### config.mk
export PLATFORM = asap7
export DESIGN_NAME = lcdi_edge_interp
export DESIGN_NICKNAME = d
export VERILOG_FILES = /design/src/rtl/lcdi_edge_interp.sv
export SDC_FILE = /design/constraint.sdc
export NUM_CORES = 1
export LEC_CHECK = 0
export BUFFER_PORTS_ARGS = -buffer_cell BUFx2_ASAP7_75t_R
export CORE_ASPECT_RATIO = 0.75
export CORE_MARGIN = 3
export CORE_UTILIZATION = 60
export CORNER = TC
export DETAILED_ROUTE_END_ITERATION = 16
export PLACE_DENSITY_LB_ADDON = 0.1
export SYNTH_ARGS = -nofsm -noshare
export SYNTH_HDL_FRONTEND = slang
export SYNTH_SLANG_ARGS = --single-unit
export TNS_END_PERCENT = 5
### constraint.sdc
# times in ps, capacitances in fF
create_clock -name clk -period 387 [get_ports clk]
set_input_delay 38.7 -clock clk [delete_from_list [all_inputs] [get_ports clk]]
set_output_delay 38.7 -clock clk [all_outputs]
set_load 2 [all_outputs]
### src/rtl/lcdi_edge_interp.sv
// Edge-directed line averaging (ELA) interpolator: one output pixel per accepted
// 3+3 pixel window, through a fixed 3-stage pipeline with a per-line column counter.
module lcdi_edge_interp #(
    parameter int          DATA_WIDTH = 8,
    parameter int          LINE_W     = 64,
    parameter int unsigned EDGE_TH    = 4
) (
    input  logic                  clk,
    input  logic                  rst,
    input  logic                  in_valid,
    output logic                  in_ready,
    input  logic [DATA_WIDTH-1:0] index_data0,
    input  logic [DATA_WIDTH-1:0] index_data1,
    input  logic [DATA_WIDTH-1:0] index_data2,
    input  logic [DATA_WIDTH-1:0] inter_data0,
    input  logic [DATA_WIDTH-1:0] inter_data1,
    input  logic [DATA_WIDTH-1:0] inter_data2,
    output logic                  out_valid,
    input  logic                  out_ready,
    output logic [DATA_WIDTH-1:0] pix_out,
    output logic [1:0]            dir_out,
    output logic                  out_last
);

    localparam int            CW        = $clog2(LINE_W);
    localparam logic [CW-1:0] LAST_COL  = CW'(LINE_W - 1);
    localparam logic [1:0]    DIR_CTR   = 2'd0;
    localparam logic [1:0]    DIR_LEFT  = 2'd1;
    localparam logic [1:0]    DIR_RIGHT = 2'd2;

    function automatic logic [DATA_WIDTH-1:0] abs_diff(input logic [DATA_WIDTH-1:0] a,
                                                       input logic [DATA_WIDTH-1:0] b);
        return (a >= b) ? (a - b) : (b - a);
    endfunction

    // Handshake: a beat moves when valid & ready are both high at a rising edge.
    // The whole pipe shifts on advance; ready upstream is advance itself, so a
    // stalled output freezes every stage (no bubble collapsing).
    logic advance;
    assign advance  = ~out_valid | out_ready;
    assign in_ready = advance;

    logic                  s1_valid;
    logic [DATA_WIDTH-1:0] s1_dl, s1_dc, s1_dr;
    logic [DATA_WIDTH:0]   s1_sl, s1_sc, s1_sr;
    logic                  s2_valid;
    logic [1:0]            s2_dir;
    logic [DATA_WIDTH:0]   s2_sum;
    logic [1:0]            sel_dir;
    logic [DATA_WIDTH:0]   sel_sum;
    logic [CW-1:0]         col_cnt;

    // Priority: small centre difference, then minimum difference; ties go centre, then left.
    always_comb begin
        sel_dir = DIR_RIGHT;
        sel_sum = s1_sr;
        if ((32'(s1_dc) < EDGE_TH) || ((s1_dc <= s1_dl) && (s1_dc <= s1_dr))) begin
            sel_dir = DIR_CTR;
            sel_sum = s1_sc;
        end else if (s1_dl <= s1_dr) begin
            sel_dir = DIR_LEFT;
            sel_sum = s1_sl;
        end
    end

    always_ff @(posedge clk or posedge rst) begin
        if (rst) begin
            s1_valid  <= 1'b0;
            s1_dl     <= '0;
            s1_dc     <= '0;
            s1_dr     <= '0;
            s1_sl     <= '0;
            s1_sc     <= '0;
            s1_sr     <= '0;
            s2_valid  <= 1'b0;
            s2_dir    <= DIR_CTR;
            s2_sum    <= '0;
            out_valid <= 1'b0;
            pix_out   <= '0;
            dir_out   <= DIR_CTR;
        end else if (advance) begin
            s1_valid  <= in_valid;
            s1_dl     <= abs_diff(index_data0, inter_data2);
            s1_dc     <= abs_diff(index_data1, inter_data1);
            s1_dr     <= abs_diff(index_data2, inter_data0);
            s1_sl     <= {1'b0, index_data0} + {1'b0, inter_data2};
            s1_sc     <= {1'b0, index_data1} + {1'b0, inter_data1};
            s1_sr     <= {1'b0, index_data2} + {1'b0, inter_data0};
            s2_valid  <= s1_valid;
            s2_dir    <= sel_dir;
            s2_sum    <= sel_sum;
            out_valid <= s2_valid;
            // (sum + 1) >> 1 written as floor(sum/2) + lsb; cannot exceed DATA_WIDTH bits.
            pix_out   <= s2_sum[DATA_WIDTH:1] + DATA_WIDTH'(s2_sum[0]);
            dir_out   <= s2_dir;
        end
    end

    always_ff @(posedge clk or posedge rst) begin
        if (rst) begin
            col_cnt <= '0;
        end else if (out_valid && out_ready) begin
            col_cnt <= (col_cnt == LAST_COL) ? '0 : col_cnt + 1'b1;
        end
    end

    assign out_last = out_valid & (col_cnt == LAST_COL);

endmodule
* Word-level counts from Yosys, hierarchy flattened
Cells that the tools add are included.
Word-level totals: register bits 81, logic and storage cells 47, input port bits 52, output and inout bits 13
Operators by class: equality and inequality tests 1, bitwise logic cells 3, muxes and demuxes 8, reductions and logical operators 3, order comparisons 7, add/sub/neg operators 11
Operators with widths (number):
- $sub 8x8->8 | 6
- $add 8x8->9 | 3
- $ge 8x8->1 | 3
- $le 8x8->1 | 3
- $mux 8 | 3
- $mux 9 | 2
- $add 8x1->8 | 1
- $lt 8x3->1 const B | 1
- $add 6x1->6 const B | 1
- $eq 6x6->1 const B | 1
- $mux 6 | 1
- $mux 2 | 2
- $logic_and 1x1->1 | 2
- $and 1x1->1 | 1
- $logic_or 1x1->1 | 1
- $not 1->1 | 1
- $or 1x1->1 | 1

* Logic depth before layout (Yosys ltp)
Gate-level depths: netlist of the first run.
depth after elaboration 4, mapped depth 11, gate-level depth less buffers 11

* Worst setup path before layout of the first run
OpenSTA, ideal clock, no wires.
kind register -> register, start point reg s1_dc[7], end point reg s2_sum[0], setup time 19.2 ps, path slack 34.0 ps, data required time 367.8 ps, period minus slack after synthesis 353.0 ps, arrival time 333.8 ps, path buffers 2, cell stages (with the launch flop) 10, cell sequence DFFASRHQNx1 -> XNOR2x2 -> OA211x2 -> OA211x2 -> AO221x1 -> AND3x1 -> BUFx3 -> NOR2x1 -> BUFx3 -> OA31x2
On the way: cells in the longest elaborated chain, start to end 4, elaborated cells on any way between the ends 6, those cells by class order compare (3); mux (1); reduce/logical (2)
RTL lines:
- start, declared | line 44 | logic [DATA_WIDTH-1:0] s1_dl, s1_dc, s1_dr;
- start signal, assigned | line 84 | s1_dc <= abs_diff(index_data1, inter_data1);
- $le 8x8->1 | line 57 | if ((32'(s1_dc) < EDGE_TH) || ((s1_dc <= s1_dl) && (s1_dc <= s1_dr))) begin
- $logic_and 1x1->1 | line 57
- $logic_or 1x1->1 (*) | line 57
- $mux 9 (*) | line 57
- end signal, assigned | line 91 | s2_sum <= sel_sum;
- end, declared | line 48 | logic [DATA_WIDTH:0] s2_sum;
Mark *: on every way between the ends. The rest lies on a longest branch, timed or not. A chain may end at the register's enable or synchronous reset.

* Worst setup path after layout of the first run
start point reg s1_dc[7], end point reg s2_sum[8]
Same word-level chain as after synthesis.

==> summary.md, run 1 <==
| Metric | Value |
|---|---|
| Status | finished clean |
| Largest net degree at the start of global routing | 62 |
| DRT Wirelength | 2145 um |
| Critical path class | reg -> reg |
| Max-cap violations | 0 |
| Compound-gate portion of the synthesized area | 0.2814 |
| XOR/XNOR Fraction of Synth Area | 0.09831 |
| Placed Cells | 947 |
| # H-tree levels | 3 |
| Post-synthesis simple-gate area fraction | 0.1871 |
| Fillcell total | 877 |
| #FFs+latches synth | 78 |
| Cell Area, Placed | 109.8 um^2 |
| Chip height | 17.24 um |
| Setup crit end | s2_sum[8] |
| Ys flop type | DFFASRHQNx1 |
| Setup TNS | 0 ps |
| Final GP Congestion | 0.6093 |
| Clock buffer depth | 2 |
| Vias in the first global route | 6616 |
| Nets | 942 |
| Core area | 161.5 um^2 |
| FF-to-FF End | s2_sum[8] |
| Total track usage | 0.07037 |
| Worst Reg-to-Reg Cells | 7 |
| Starting Density | 0.6261 |
| Site row count | 40 |
| Post-synth ARST share | 1.000 |
| YS warnings | 1 |
| Total power density per cell area | 11660 mW/mm^2 |
| DRT Pass-1 Iters | 4 |
| Unique masters post-synth | 43 |
| Worst VDD drop | 5.538 mV |
| Global route overflow | 0 |
| Final Total Pwr | 1.303 mW |
| Final Max Slew Viols | 0 |
| Clock Skew | 4.670 ps |
| Hold Path Class | in -> reg |
| Via count | 7416 |
| Adder-cell share of the synthesized area | 0.07265 |
| First-iteration detailed-routing DRC count | 236 |
| Mapped cell area | 101.1 um^2 |
| Share of the clock period used by the worst path | 0.9631 |
| I/O pin count | 65 |
| Worst Path Arrival | 422 ps |
| Clock root cell | BUFx4 |
| Largest family of logic cells by synthesized area | compound AO/OA/AOI/OAI gates |
| Count of input and output buffers | 64 |
| Post-route ant nets | 0 |
| Drt drc | 0 |
| Final Setup Violations | 0 |
| Relative slew slack | 0.5503 |
| Die area | 361.9 um^2 |
| Area Overhead vs Synth | 10.52% |
| Crit end category | flip-flop |
| Critical Path Fanout Max | 11 |
| Share of layout cells above drive strength 1 | 0.3939 |
| Sink Count | 78 |
| FMAX | 2.683 GHz |
| Clock latency at the later pin of the worst-skew pair | 67 ps |
| Non-filler instance count after layout | 966 |
| CTS tree | built |
| Post-synthesis cell count | 754 |
| Setup slack, reg-to-reg | 14 ps |
| Vias per cell | 7.677 |
| Pleak | 71.19 nW |
| Clock buffer count from CTS | 9 |
| Startpoint Class | flip-flop |
| Number of diodes | 0 |
| WP data required | 436 ps |
| Die Wd | 20.99 um |
| First-pass GRT wire length | 3366 um |
| Post CTS Setup Buffer Count | 0 |
| Avg Cell Area, Syn | 0.1341 um^2 |
| Final Hold Fails | 0 |
| Final Critical Period | 372.7 ps |
| Worst setup startpoint | s1_dc[7] |
| Clock Pin Slew Worst Setup and Hold Paths | 27 ps |
| Launch point of the worst reg-to-reg path | s1_dc[7] |
| Post-DP HPWL | 1736 um |
| Slew @ Worst Pin | 143.9 ps |
| Unrepaired setup endpoints after global routing | false |
| Final instance area | 111.8 um^2 |
| WL/cell | 2.220 um |
| Sequential share of the synthesized area | 0.2923 |
critical path, stage by stage, from the launching register on:
cell and delay, ps:
DFFASRHQNx1 82, XNOR2x2 44, OA211x2 36, OA211x2 39
AO221x1 30, AND3x1 21, NOR2x1 51, OA31x2 48
per-stage QoR:
step / utilization / hold WS [ps] / setup slack, ps
2_1_floorplan: - / 46.60 / 34.00
3_3_place_gp: 0.6797 / 55.19 / 22.86
3_5_place_dp: 0.6797 / 55.52 / 15.40
4_1_cts: 0.6915 / 4.163 / 17.80
5_1_grt: 0.6920 / 6.938 / 8.265
6_report: 0.6920 / 7.249 / 14.26
Yosys cell counts (10+ instances only):
cell / instances / share of area
NOR2x1: 39 / 0.034
OR2x2: 13 / 0.011
OAI21x1: 22 / 0.025
AO221x1: 11 / 0.016
OA21x2: 13 / 0.013
AO22x1: 10 / 0.013
OA211x2: 38 / 0.044
AOI21x1: 20 / 0.023
MAJx2: 42 / 0.054
OR3x1: 17 / 0.015
AO21x1: 55 / 0.048
AND2x2: 51 / 0.044
XNOR2x2: 44 / 0.070
OA31x2: 13 / 0.028
AND3x1: 12 / 0.010
BUFx2: 36 / 0.026
NAND2x1: 59 / 0.051
DFFASRHQNx1: 78 / 0.29
INVx1: 86 / 0.037
XOR2x2: 18 / 0.029
worst min path at each step:
| stage | cells after the start | start | end |
|---|---|---|---|
| final | 3 | inter_data1[1] | s1_sc[1] |
| after floorplan | 1 | in_valid | s1_valid |
| after global routing | 3 | inter_data0[3] | s1_sr[3] |
| after detailed placement | 1 | s2_valid | out_valid |
| after global placement | 1 | s2_valid | out_valid |
| after CTS | 3 | in_valid | s1_valid |
cells by family (layout without fill, tap and decap cells):
family                     after synthesis  count (layout)
xor gates and xnor gates                62              62
buffers and inverters                  128             183
other                                    1              78
AOI/OAI and AO/OA                      225             225
adders and majority gates               51              51
and+or+nand+nor                        209             209
DFF                                     78              78
flip-flops by register name (all words and copies together) (netlist names):
signal     count
s1_dl          8
s2_valid       1
s1_dr          7
s1_dc          8
s1_sr          9
out_valid      1
s1_sc          8
col_cnt        6
s1_valid       1
s2_dir         2
dir_out        2
pix_out        8
s1_sl          8
s2_sum         9
repair_timing:
action	CTS	global route
gates resized for setup	0	0
endpoints found under the hold margin	7	1
hold buffers	2	1
cell usage in the layout, fill, tap and decap left out, types with 3 or more instances in the layout:
| master | synthesis | layout |
|---|---|---|
| INVx1 | 86 | 84 |
| DFFASRHQNx1 | 78 | 78 |
| TIEHIx1 | 1 | 78 |
| BUFx2 | 36 | 67 |
| NAND2x1 | 59 | 59 |
| AO21x1 | 55 | 55 |
| AND2x2 | 51 | 51 |
| XNOR2x2 | 44 | 44 |
| MAJx2 | 42 | 42 |
| NOR2x1 | 39 | 39 |
| OA211x2 | 38 | 38 |
| OAI21x1 | 22 | 22 |
| AOI21x1 | 20 | 20 |
| XOR2x2 | 18 | 18 |
| OR3x1 | 17 | 17 |
| OR2x2 | 13 | 13 |
| OA31x2 | 13 | 13 |
| OA21x2 | 13 | 13 |
| AND3x1 | 12 | 12 |
| AO221x1 | 11 | 11 |
| AO22x1 | 10 | 10 |
| AOI221x1 | 9 | 9 |
| OA33x2 | 9 | 9 |
| FAx1 | 9 | 9 |
| BUFx4 | 0 | 9 |
| BUFx3 | 3 | 8 |
| AO32x1 | 6 | 6 |
| AOI211x1 | 6 | 6 |
| OR4x1 | 5 | 5 |
| AOI22x1 | 4 | 4 |
| AO211x2 | 3 | 3 |
| AND4x1 | 3 | 3 |
| OAI22x1 | 3 | 3 |
| INVx2 | 2 | 3 |
| BUFx6f | 0 | 3 |
where the power goes:
part	switching [mW]	total (mW)	internal, mW
sequential	0.0893	0.439	0.350
clock	0.0977	0.160	0.0628
combinational	0.334	0.704	0.369
total	0.521	1.30	0.782
area by class of cell:
cell class              instances  area [um^2]  area share
clock buffers                  10        1.123     0.01004
clock inverters                 6       0.6415    0.005739
well taps                      80        2.333     0.02087
tie cells                      78        3.412     0.03052
flip-flops and latches         78        29.57      0.2645
multi-input cells             547        64.68      0.5786
inverters                      89        4.010     0.03587
repair buffers                 78        6.022     0.05387
routing by layer:
metal  global-route usage  routed length, um
M2                 0.1668                788
M3                 0.1299                985
M4                0.02360                266
M5                0.02401                104
M6                      0                  0
M7                      0                  0
Note: power is estimated with default switching activity, not from simulation.
==> run 2: changes to the inputs <==
--- a/config.mk
+++ b/config.mk
@@ -5,12 +5,12 @@
 export SDC_FILE = /design/constraint.sdc
 export NUM_CORES = 1
 export LEC_CHECK = 0
-export BUFFER_PORTS_ARGS = -buffer_cell BUFx2_ASAP7_75t_R
 export CORE_ASPECT_RATIO = 0.75
 export CORE_MARGIN = 3
 export CORE_UTILIZATION = 60
 export CORNER = TC
 export DETAILED_ROUTE_END_ITERATION = 16
+export DONT_BUFFER_PORTS = 1
 export PLACE_DENSITY_LB_ADDON = 0.1
 export SYNTH_ARGS = -nofsm -noshare
 export SYNTH_HDL_FRONTEND = slang
==> constraint.sdc (replaced) <==
# times in ps, capacitances in fF
create_clock -name clk -period 410 [get_ports clk]
set_input_delay 41 -clock clk [delete_from_list [all_inputs] [get_ports clk]]
set_output_delay 41 -clock clk [all_outputs]
set_load 2 [all_outputs]
==> run 2 against run 1 <==
Effect of this change: first-iteration DRC count fell by 0.42%; largest power group unchanged; maximum frequency fell by 1.7%; utilization fell by 1.7 points; largest cell class unchanged.
==> summary.md, run 2 (same netlist as run 1, synthesis figures left out) <==
| Metric | Value |
|---|---|
| Switch share | 0.3998 (about the same) |
| Clock root cell | BUFx4 |
| Hold endpoint | s1_sr[2] |
| Share of the clock period used by the worst path | 0.9251 (-0.03808) |
| DRT Wirelength | 2186 um (+1.9%) |
| Drt drc | 0 (unchanged) |
| Sequential share of power | 0.344 (+0.007) |
| Clock Pin Slew Worst Setup and Hold Paths | 28 ps (about the same) |
| Unrepaired setup endpoints after global routing | false |
| WL/cell | 2.368 um (+6.7%) |
| Final Critical Period | 379.3 ps (+6.540 ps) |
| Min-Delay Path Depth | 3 (unchanged) |
| Number of diodes | 0 (unchanged) |
| Via count | 7251 (-2.2%) |
| Total track usage | 0.07184 (+0.001470) |
| Relative slew slack | 0.4493 (-0.1010) |
| Cells along the critical path | XNOR2x2 > OA211x2 > OA211x2 > AO221x1 > AND3x1 > NOR2x2 > OA31x2 |
| Share of layout cells above drive strength 1 | 0.3642 (-0.02973) |
| Buf+Inv Stages, Crit Path | 0 (unchanged) |
| M3 Wirelength | 1007 um (+2.2%) |
| Setup WS post-layout | 30.72 ps (+16.46 ps) |
| # H-tree levels | 3 (unchanged) |
| Setup slack, reg-to-reg | 31 ps (+16 ps) |
| Setup TNS | 0 ps (unchanged) |
| Count of input and output buffers | 0 (-100%) |
| Critical path class | reg -> reg |
| Crit-path most repeated cell | OA211x2 |
| Clock buffer count from CTS | 9 (unchanged) |
| Post-route ant nets | 0 (unchanged) |
| First-pass GRT wire length | 3414 um (+1.4%) |
| Core area | 161.5 um^2 (unchanged) |
| Site row count | 40 (unchanged) |
| Cell Area, Placed | 105.1 um^2 (-4.2%) |
| Final Max Slew Viols | 0 (unchanged) |
| Pleak | 68.14 nW (-4.3%) |
| Combinational Power Share | 0.531 (-0.009) |
| Crit end category | flip-flop |
| Final instance area | 109.1 um^2 (-2.4%) |
| Hold Path Class | in -> reg |
| Power Internal | 0.7227 mW (-7.5%) |
| WP data required | 459 ps (+23 ps) |
| Total power density per cell area | 11040 mW/mm^2 (-5.3%) |
| Hold Startpoint | index_data2[2] |
| Clock Skew | 4.484 ps (-0.1859 ps) |
| NetSw | 0.4814 mW (-7.7%) |
| Delay-heaviest family, CP | compound AO/OA/AOI/OAI gates |
| Vias in the first global route | 6634 (+0.27%) |
| Max stage delay on crit path | 85 ps (+3 ps) |
| CTS tree | built |
| Worst setup startpoint | s1_dc[7] |
| Final Setup Violations | 0 (unchanged) |
| Place WS | 14.09 ps (-1.310 ps) |
| Routed length on M2 | 751 um (-4.7%) |
| Startpoint Class | flip-flop |
| Starting Density | 0.6261 (unchanged) |
| Post-DP HPWL | 1745 um (+0.53%) |
| Clock latency at the later pin of the worst-skew pair | 66 ps (about the same) |
| Slew @ Worst Pin | 176.2 ps (+32.32 ps) |
| Launch point of the worst reg-to-reg path | s1_dc[7] |
| Final core occ | 0.6755 (-0.01652) |
| FMAX | 2.637 GHz (-1.7%) |
| Sink Count | 78 (unchanged) |
| Critical Path Fanout Max | 11 (unchanged) |
| Vias per cell | 7.856 (+2.3%) |
| FF-to-FF End | s2_sum[8] |
| Die Wd | 20.99 um (unchanged) |
| Routed wl M4 | 294 um (+11%) |
| Largest regs | s1_sr (9), s2_sum (9) |
| Worst VDD drop | 4.990 mV (-9.9%) |
| Die area | 361.9 um^2 (unchanged) |
| Nets | 899 (-4.6%) |
| Slowest CP cell | DFFASRHQNx1 |
| First-iteration detailed-routing DRC count | 235 (-0.42%) |
| Final GP Congestion | 0.6162 (+1.1%) |
| Largest net degree at the start of global routing | 62 (unchanged) |
| Final Hold Fails | 0 (unchanged) |
| Clock buffer depth | 2 (unchanged) |
| DRT Pass-1 Iters | 4 (unchanged) |
| Status | finished clean |
| Max-cap violations | 0 (unchanged) |
| Clk pwr share | 0.126 (+0.003) |
| Chip height | 17.24 um (unchanged) |
| I/O pin count | 65 (unchanged) |
| Area Overhead vs Synth | 7.886% |
| Most frequent cells in the layout | 84 x INVx1, 78 x DFFASRHQNx1, 78 x TIEHIx1 |
| Fin Hold WS | 2.611 ps (-4.638 ps) |
| Worst Path Arrival | 428 ps (+7 ps) |
| Commonest non-fill, non-tap cell in the layout | INVx1 |
| Worst Reg-to-Reg Cells | 7 (unchanged) |
| Global route overflow | 0 (unchanged) |
| Post CTS Setup Buffer Count | 0 (unchanged) |
-- run 2: cell count changes in the layout (fill, tap and decap cells not counted), sizes merged --
cell     delta
CKINVDC     +2
INV         -2
BUF        -43
-- run 2: power groups by stage --
stage / logic [mW] / registers, mW / clock network, mW
final: 0.639 / 0.414 / 0.151
after floorplan: 0.590 / 0.402 / 0
after detailed placement: 0.628 / 0.421 / 0
after global placement: 0.617 / 0.418 / 0
after CTS: 0.636 / 0.414 / 0.153
after global routing: 0.669 / 0.420 / 0.162
-- run 2: area by class of cell --
type / count / area [um^2]
tie cells: 78 / 3.412
flip-flops and latches: 78 / 29.57
clock buffers: 10 / 1.123
repair buffers: 35 / 2.887
multi-input cells: 547 / 64.74
inverters: 89 / 4.010
fillers: 846 / 52.43
well taps: 80 / 2.333
clock inverters: 6 / 1.050
-- run 2: stage by stage --
step / std cells / power, mW
2_1_floorplan: 831 / 0.9920
3_3_place_gp: 883 / 1.036
3_5_place_dp: 883 / 1.048
4_1_cts: 920 / 1.203
5_1_grt: 923 / 1.251
6_report: 923 / 1.204
-- run 2: worst register-to-register path, delay by kind of cell, from the launching register on --
kind / cells / stage delay, ps
xor gates and xnor gates: 1 / 45
DFF: 1 / 85
AOI/OAI and AO/OA: 4 / 146
and+or+nand+nor: 2 / 86
-- run 2: per-layer routing --
metal,track usage,vias up,part of all wire
M1,-,2692,-
M2,0.1632,3990,0.34
M3,0.1327,488,0.46
M4,0.02867,77,0.13
M5,0.02773,4,0.061
M6,0,0,0
M7,0,-,0
-- run 2: what timing repair did --
action                     4_1_cts  5_1_grt
setup endpoints to repair        0        9
hold buffers                    21        3
hold endpoints to repair        51        3
resized for setup                0        1
-- run 2: worst max-delay path by stage --
| stage | slack [ps] | cells past startpoint | endpoint |
|---|---|---|---|
| floorplan | 57 | 9 | s2_sum[0] |
| detailed placement | 14 | 7 | s2_sum[8] |
| CTS | 9 | 7 | s2_sum[8] |
| finish | 31 | 7 | s2_sum[8] |
| global route | 22 | 7 | s2_sum[8] |
| global placement | 22 | 7 | s2_sum[8] |
==> run 3: changes to the inputs <==
--- a/config.mk
+++ b/config.mk
@@ -6,7 +6,6 @@
 export NUM_CORES = 1
 export LEC_CHECK = 0
 export CORE_ASPECT_RATIO = 0.75
-export CORE_MARGIN = 3
 export CORE_UTILIZATION = 60
 export CORNER = TC
 export DETAILED_ROUTE_END_ITERATION = 16
==> run 3 against run 2 <==
Effect of this change: clock-buffer cell count unchanged; cell count up 0.11%; global-route usage up 3.5 points; setup slack worse by 23 ps; largest cell class unchanged; die area down 38%.
==> summary.md, run 3 (same netlist as run 1, synthesis figures left out) <==
| Metric | Value |
|---|---|
| Pleak | 68.03 nW (-0.16%) |
| Clock buffer count from CTS | 9 (unchanged) |
| Die area | 225.0 um^2 (-38%) |
| Min-Delay Path Depth | 3 (unchanged) |
| I/O pin count | 65 (unchanged) |
| Final Critical Period | 401.9 ps (+22.63 ps) |
| Final instance area | 109.0 um^2 (about the same) |
| Slew @ Worst Pin | 127.6 ps (-48.65 ps) |
| Most frequent cells in the layout | 84 x INVx1, 78 x DFFASRHQNx1, 78 x TIEHIx1 |
| Final Max Slew Viols | 0 (unchanged) |
| First-iteration detailed-routing DRC count | 180 (-23%) |
| Worst Path Arrival | 452 ps (+24 ps) |
| Place WS | 16.40 ps (+2.306 ps) |
| Final GP Congestion | 0.6277 (+1.9%) |
| Post-route ant nets | 0 (unchanged) |
| Post-CTS sizing | 0 (unchanged) |
| DRT Wirelength | 1965 um (-10%) |
| Final Hold Fails | 0 (unchanged) |
| Largest regs | s1_sr (9), s2_sum (9) |
| Clock Pin Slew Worst Setup and Hold Paths | 26 ps (about the same) |
| Crit end category | flip-flop |
| Clock root cell | BUFx4 |
| Number of diodes | 0 (unchanged) |
| Chip height | 13.24 um (-23%) |
| Sink Count | 78 (unchanged) |
| Total track usage | 0.1072 (+0.03533) |
| Core area | 165.6 um^2 (+2.5%) |
| Critical Path Fanout Max | 11 (unchanged) |
| WL/cell | 2.127 um (-10%) |
| Max-cap violations | 0 (unchanged) |
| Clock latency at the later pin of the worst-skew pair | 68 ps (+2 ps) |
| Starting Density | 0.6108 (-0.01527) |
| Status | finished clean |
| Vias in the first global route | 6572 (-0.93%) |
| Critical path class | reg -> reg |
| Unrepaired setup endpoints after global routing | false |
| Hold Path Class | in -> reg |
| Vias per cell | 7.846 (-0.12%) |
| Setup TNS | 0 ps (unchanged) |
| Share of the clock period used by the worst path | 0.9803 (+0.05520) |
| Clock Skew | 4.823 ps (+0.3394 ps) |
| First-pass GRT wire length | 3146 um (-7.9%) |
| Worst VDD drop | 4.764 mV (-4.5%) |
| Drt drc | 0 (unchanged) |
| Fin Hold WS | 3.785 ps (+1.174 ps) |
| Setup WS post-layout | 8.094 ps (-22.63 ps) |
| Nets | 898 (-0.11%) |
| DRT Pass-1 Iters | 4 (unchanged) |
| Die Wd | 16.99 um (-19%) |
| WP data required | 460 ps (about the same) |
| Total power density per cell area | 10960 mW/mm^2 (-0.68%) |
| # H-tree levels | 3 (unchanged) |
| Relative slew slack | 0.6014 (+0.1520) |
| FMAX | 2.488 GHz (-5.6%) |
| Count of input and output buffers | 0 (unchanged) |
| Final Setup Violations | 0 (unchanged) |
| Global route overflow | 0 (unchanged) |
| Share of layout cells above drive strength 1 | 0.3622 (-0.001943) |
| Area Overhead vs Synth | 7.814% (about the same) |
| Largest net degree at the start of global routing | 62 (unchanged) |
| Site row count | 41 (+2.5%) |
| Startpoint Class | flip-flop |
| Clock buffer depth | 2 (unchanged) |
| Post-DP HPWL | 1551 um (-11%) |
| Worst Reg-to-Reg Cells | 7 (unchanged) |
| Via count | 7250 (-0.014%) |
| Commonest non-fill, non-tap cell in the layout | INVx1 |
| Final core occ | 0.6585 (-0.01691) |
| CTS tree | built |
| Cell Area, Placed | 105.2 um^2 (about the same) |
## run 3: path summary, 6_finish.rpt
| check | start | to | slack (ps) |
|---|---|---|---|
| worst max-delay path | s1_dc[7] | s2_sum[6] | 8 |
| worst min-delay path | inter_data0[0] | s1_sr[0] | 4 |
| worst max register to register | s1_dc[7] | s2_sum[6] | 8 |
| worst min register to register | s2_valid | out_valid | 56 |
| max in group asynchronous | rst | s1_sc[1] | 289 |
| min in group asynchronous | rst | pix_out[3] | 13 |
## run 3: final cells by class
class	count	area (um^2)
tie cells	78	3.412
inverters	89	4.010
clock inverters	6	1.050
repair buffers	34	2.814
multi-input cells	547	64.68
clock buffers	10	1.123
flip-flops and latches	78	29.57
well taps	82	2.391
fillers	905	56.54
## run 3: report_power, final
group / internal, mW / switching, mW
Clock: 0.0593 / 0.0910
Sequential: 0.330 / 0.0843
Combinational: 0.331 / 0.299
## run 3: repair_timing
action | in CTS | in global routing
setup buffers | 0 | 0
endpoints found under the hold margin | 42 | 1
hold buffers | 22 | 1
setup endpoints to repair | 0 | 0
## run 3: worst max-delay path, stage by stage, from the launching register on
cell and delay [ps]:
DFFASRHQNx1 84, XNOR2x2 44, OA211x2 36, OA211x2 39, AO221x1 29, AND3x1 38, NOR2x1 63, OA31x2 49
## run 3: through the flow
stage / instances / power, mW
finish: 924 / 1.195
CTS: 923 / 1.194
floorplan: 831 / 0.9920
global route: 924 / 1.237
detailed placement: 885 / 1.041
global placement: 885 / 1.031
## run 3: routing by layer
| metal | wire length [um] | GRT usage | up-vias |
|---|---|---|---|
| M1 | - | - | 2690 |
| M3 | 927 | 0.2006 | 485 |
| M2 | 776 | 0.2744 | 4015 |
| M6 | 0 | 0 | 0 |
| M4 | 210 | 0.03064 | 60 |
| M7 | 0 | 0 | - |
| M5 | 52 | 0.02262 | 0 |
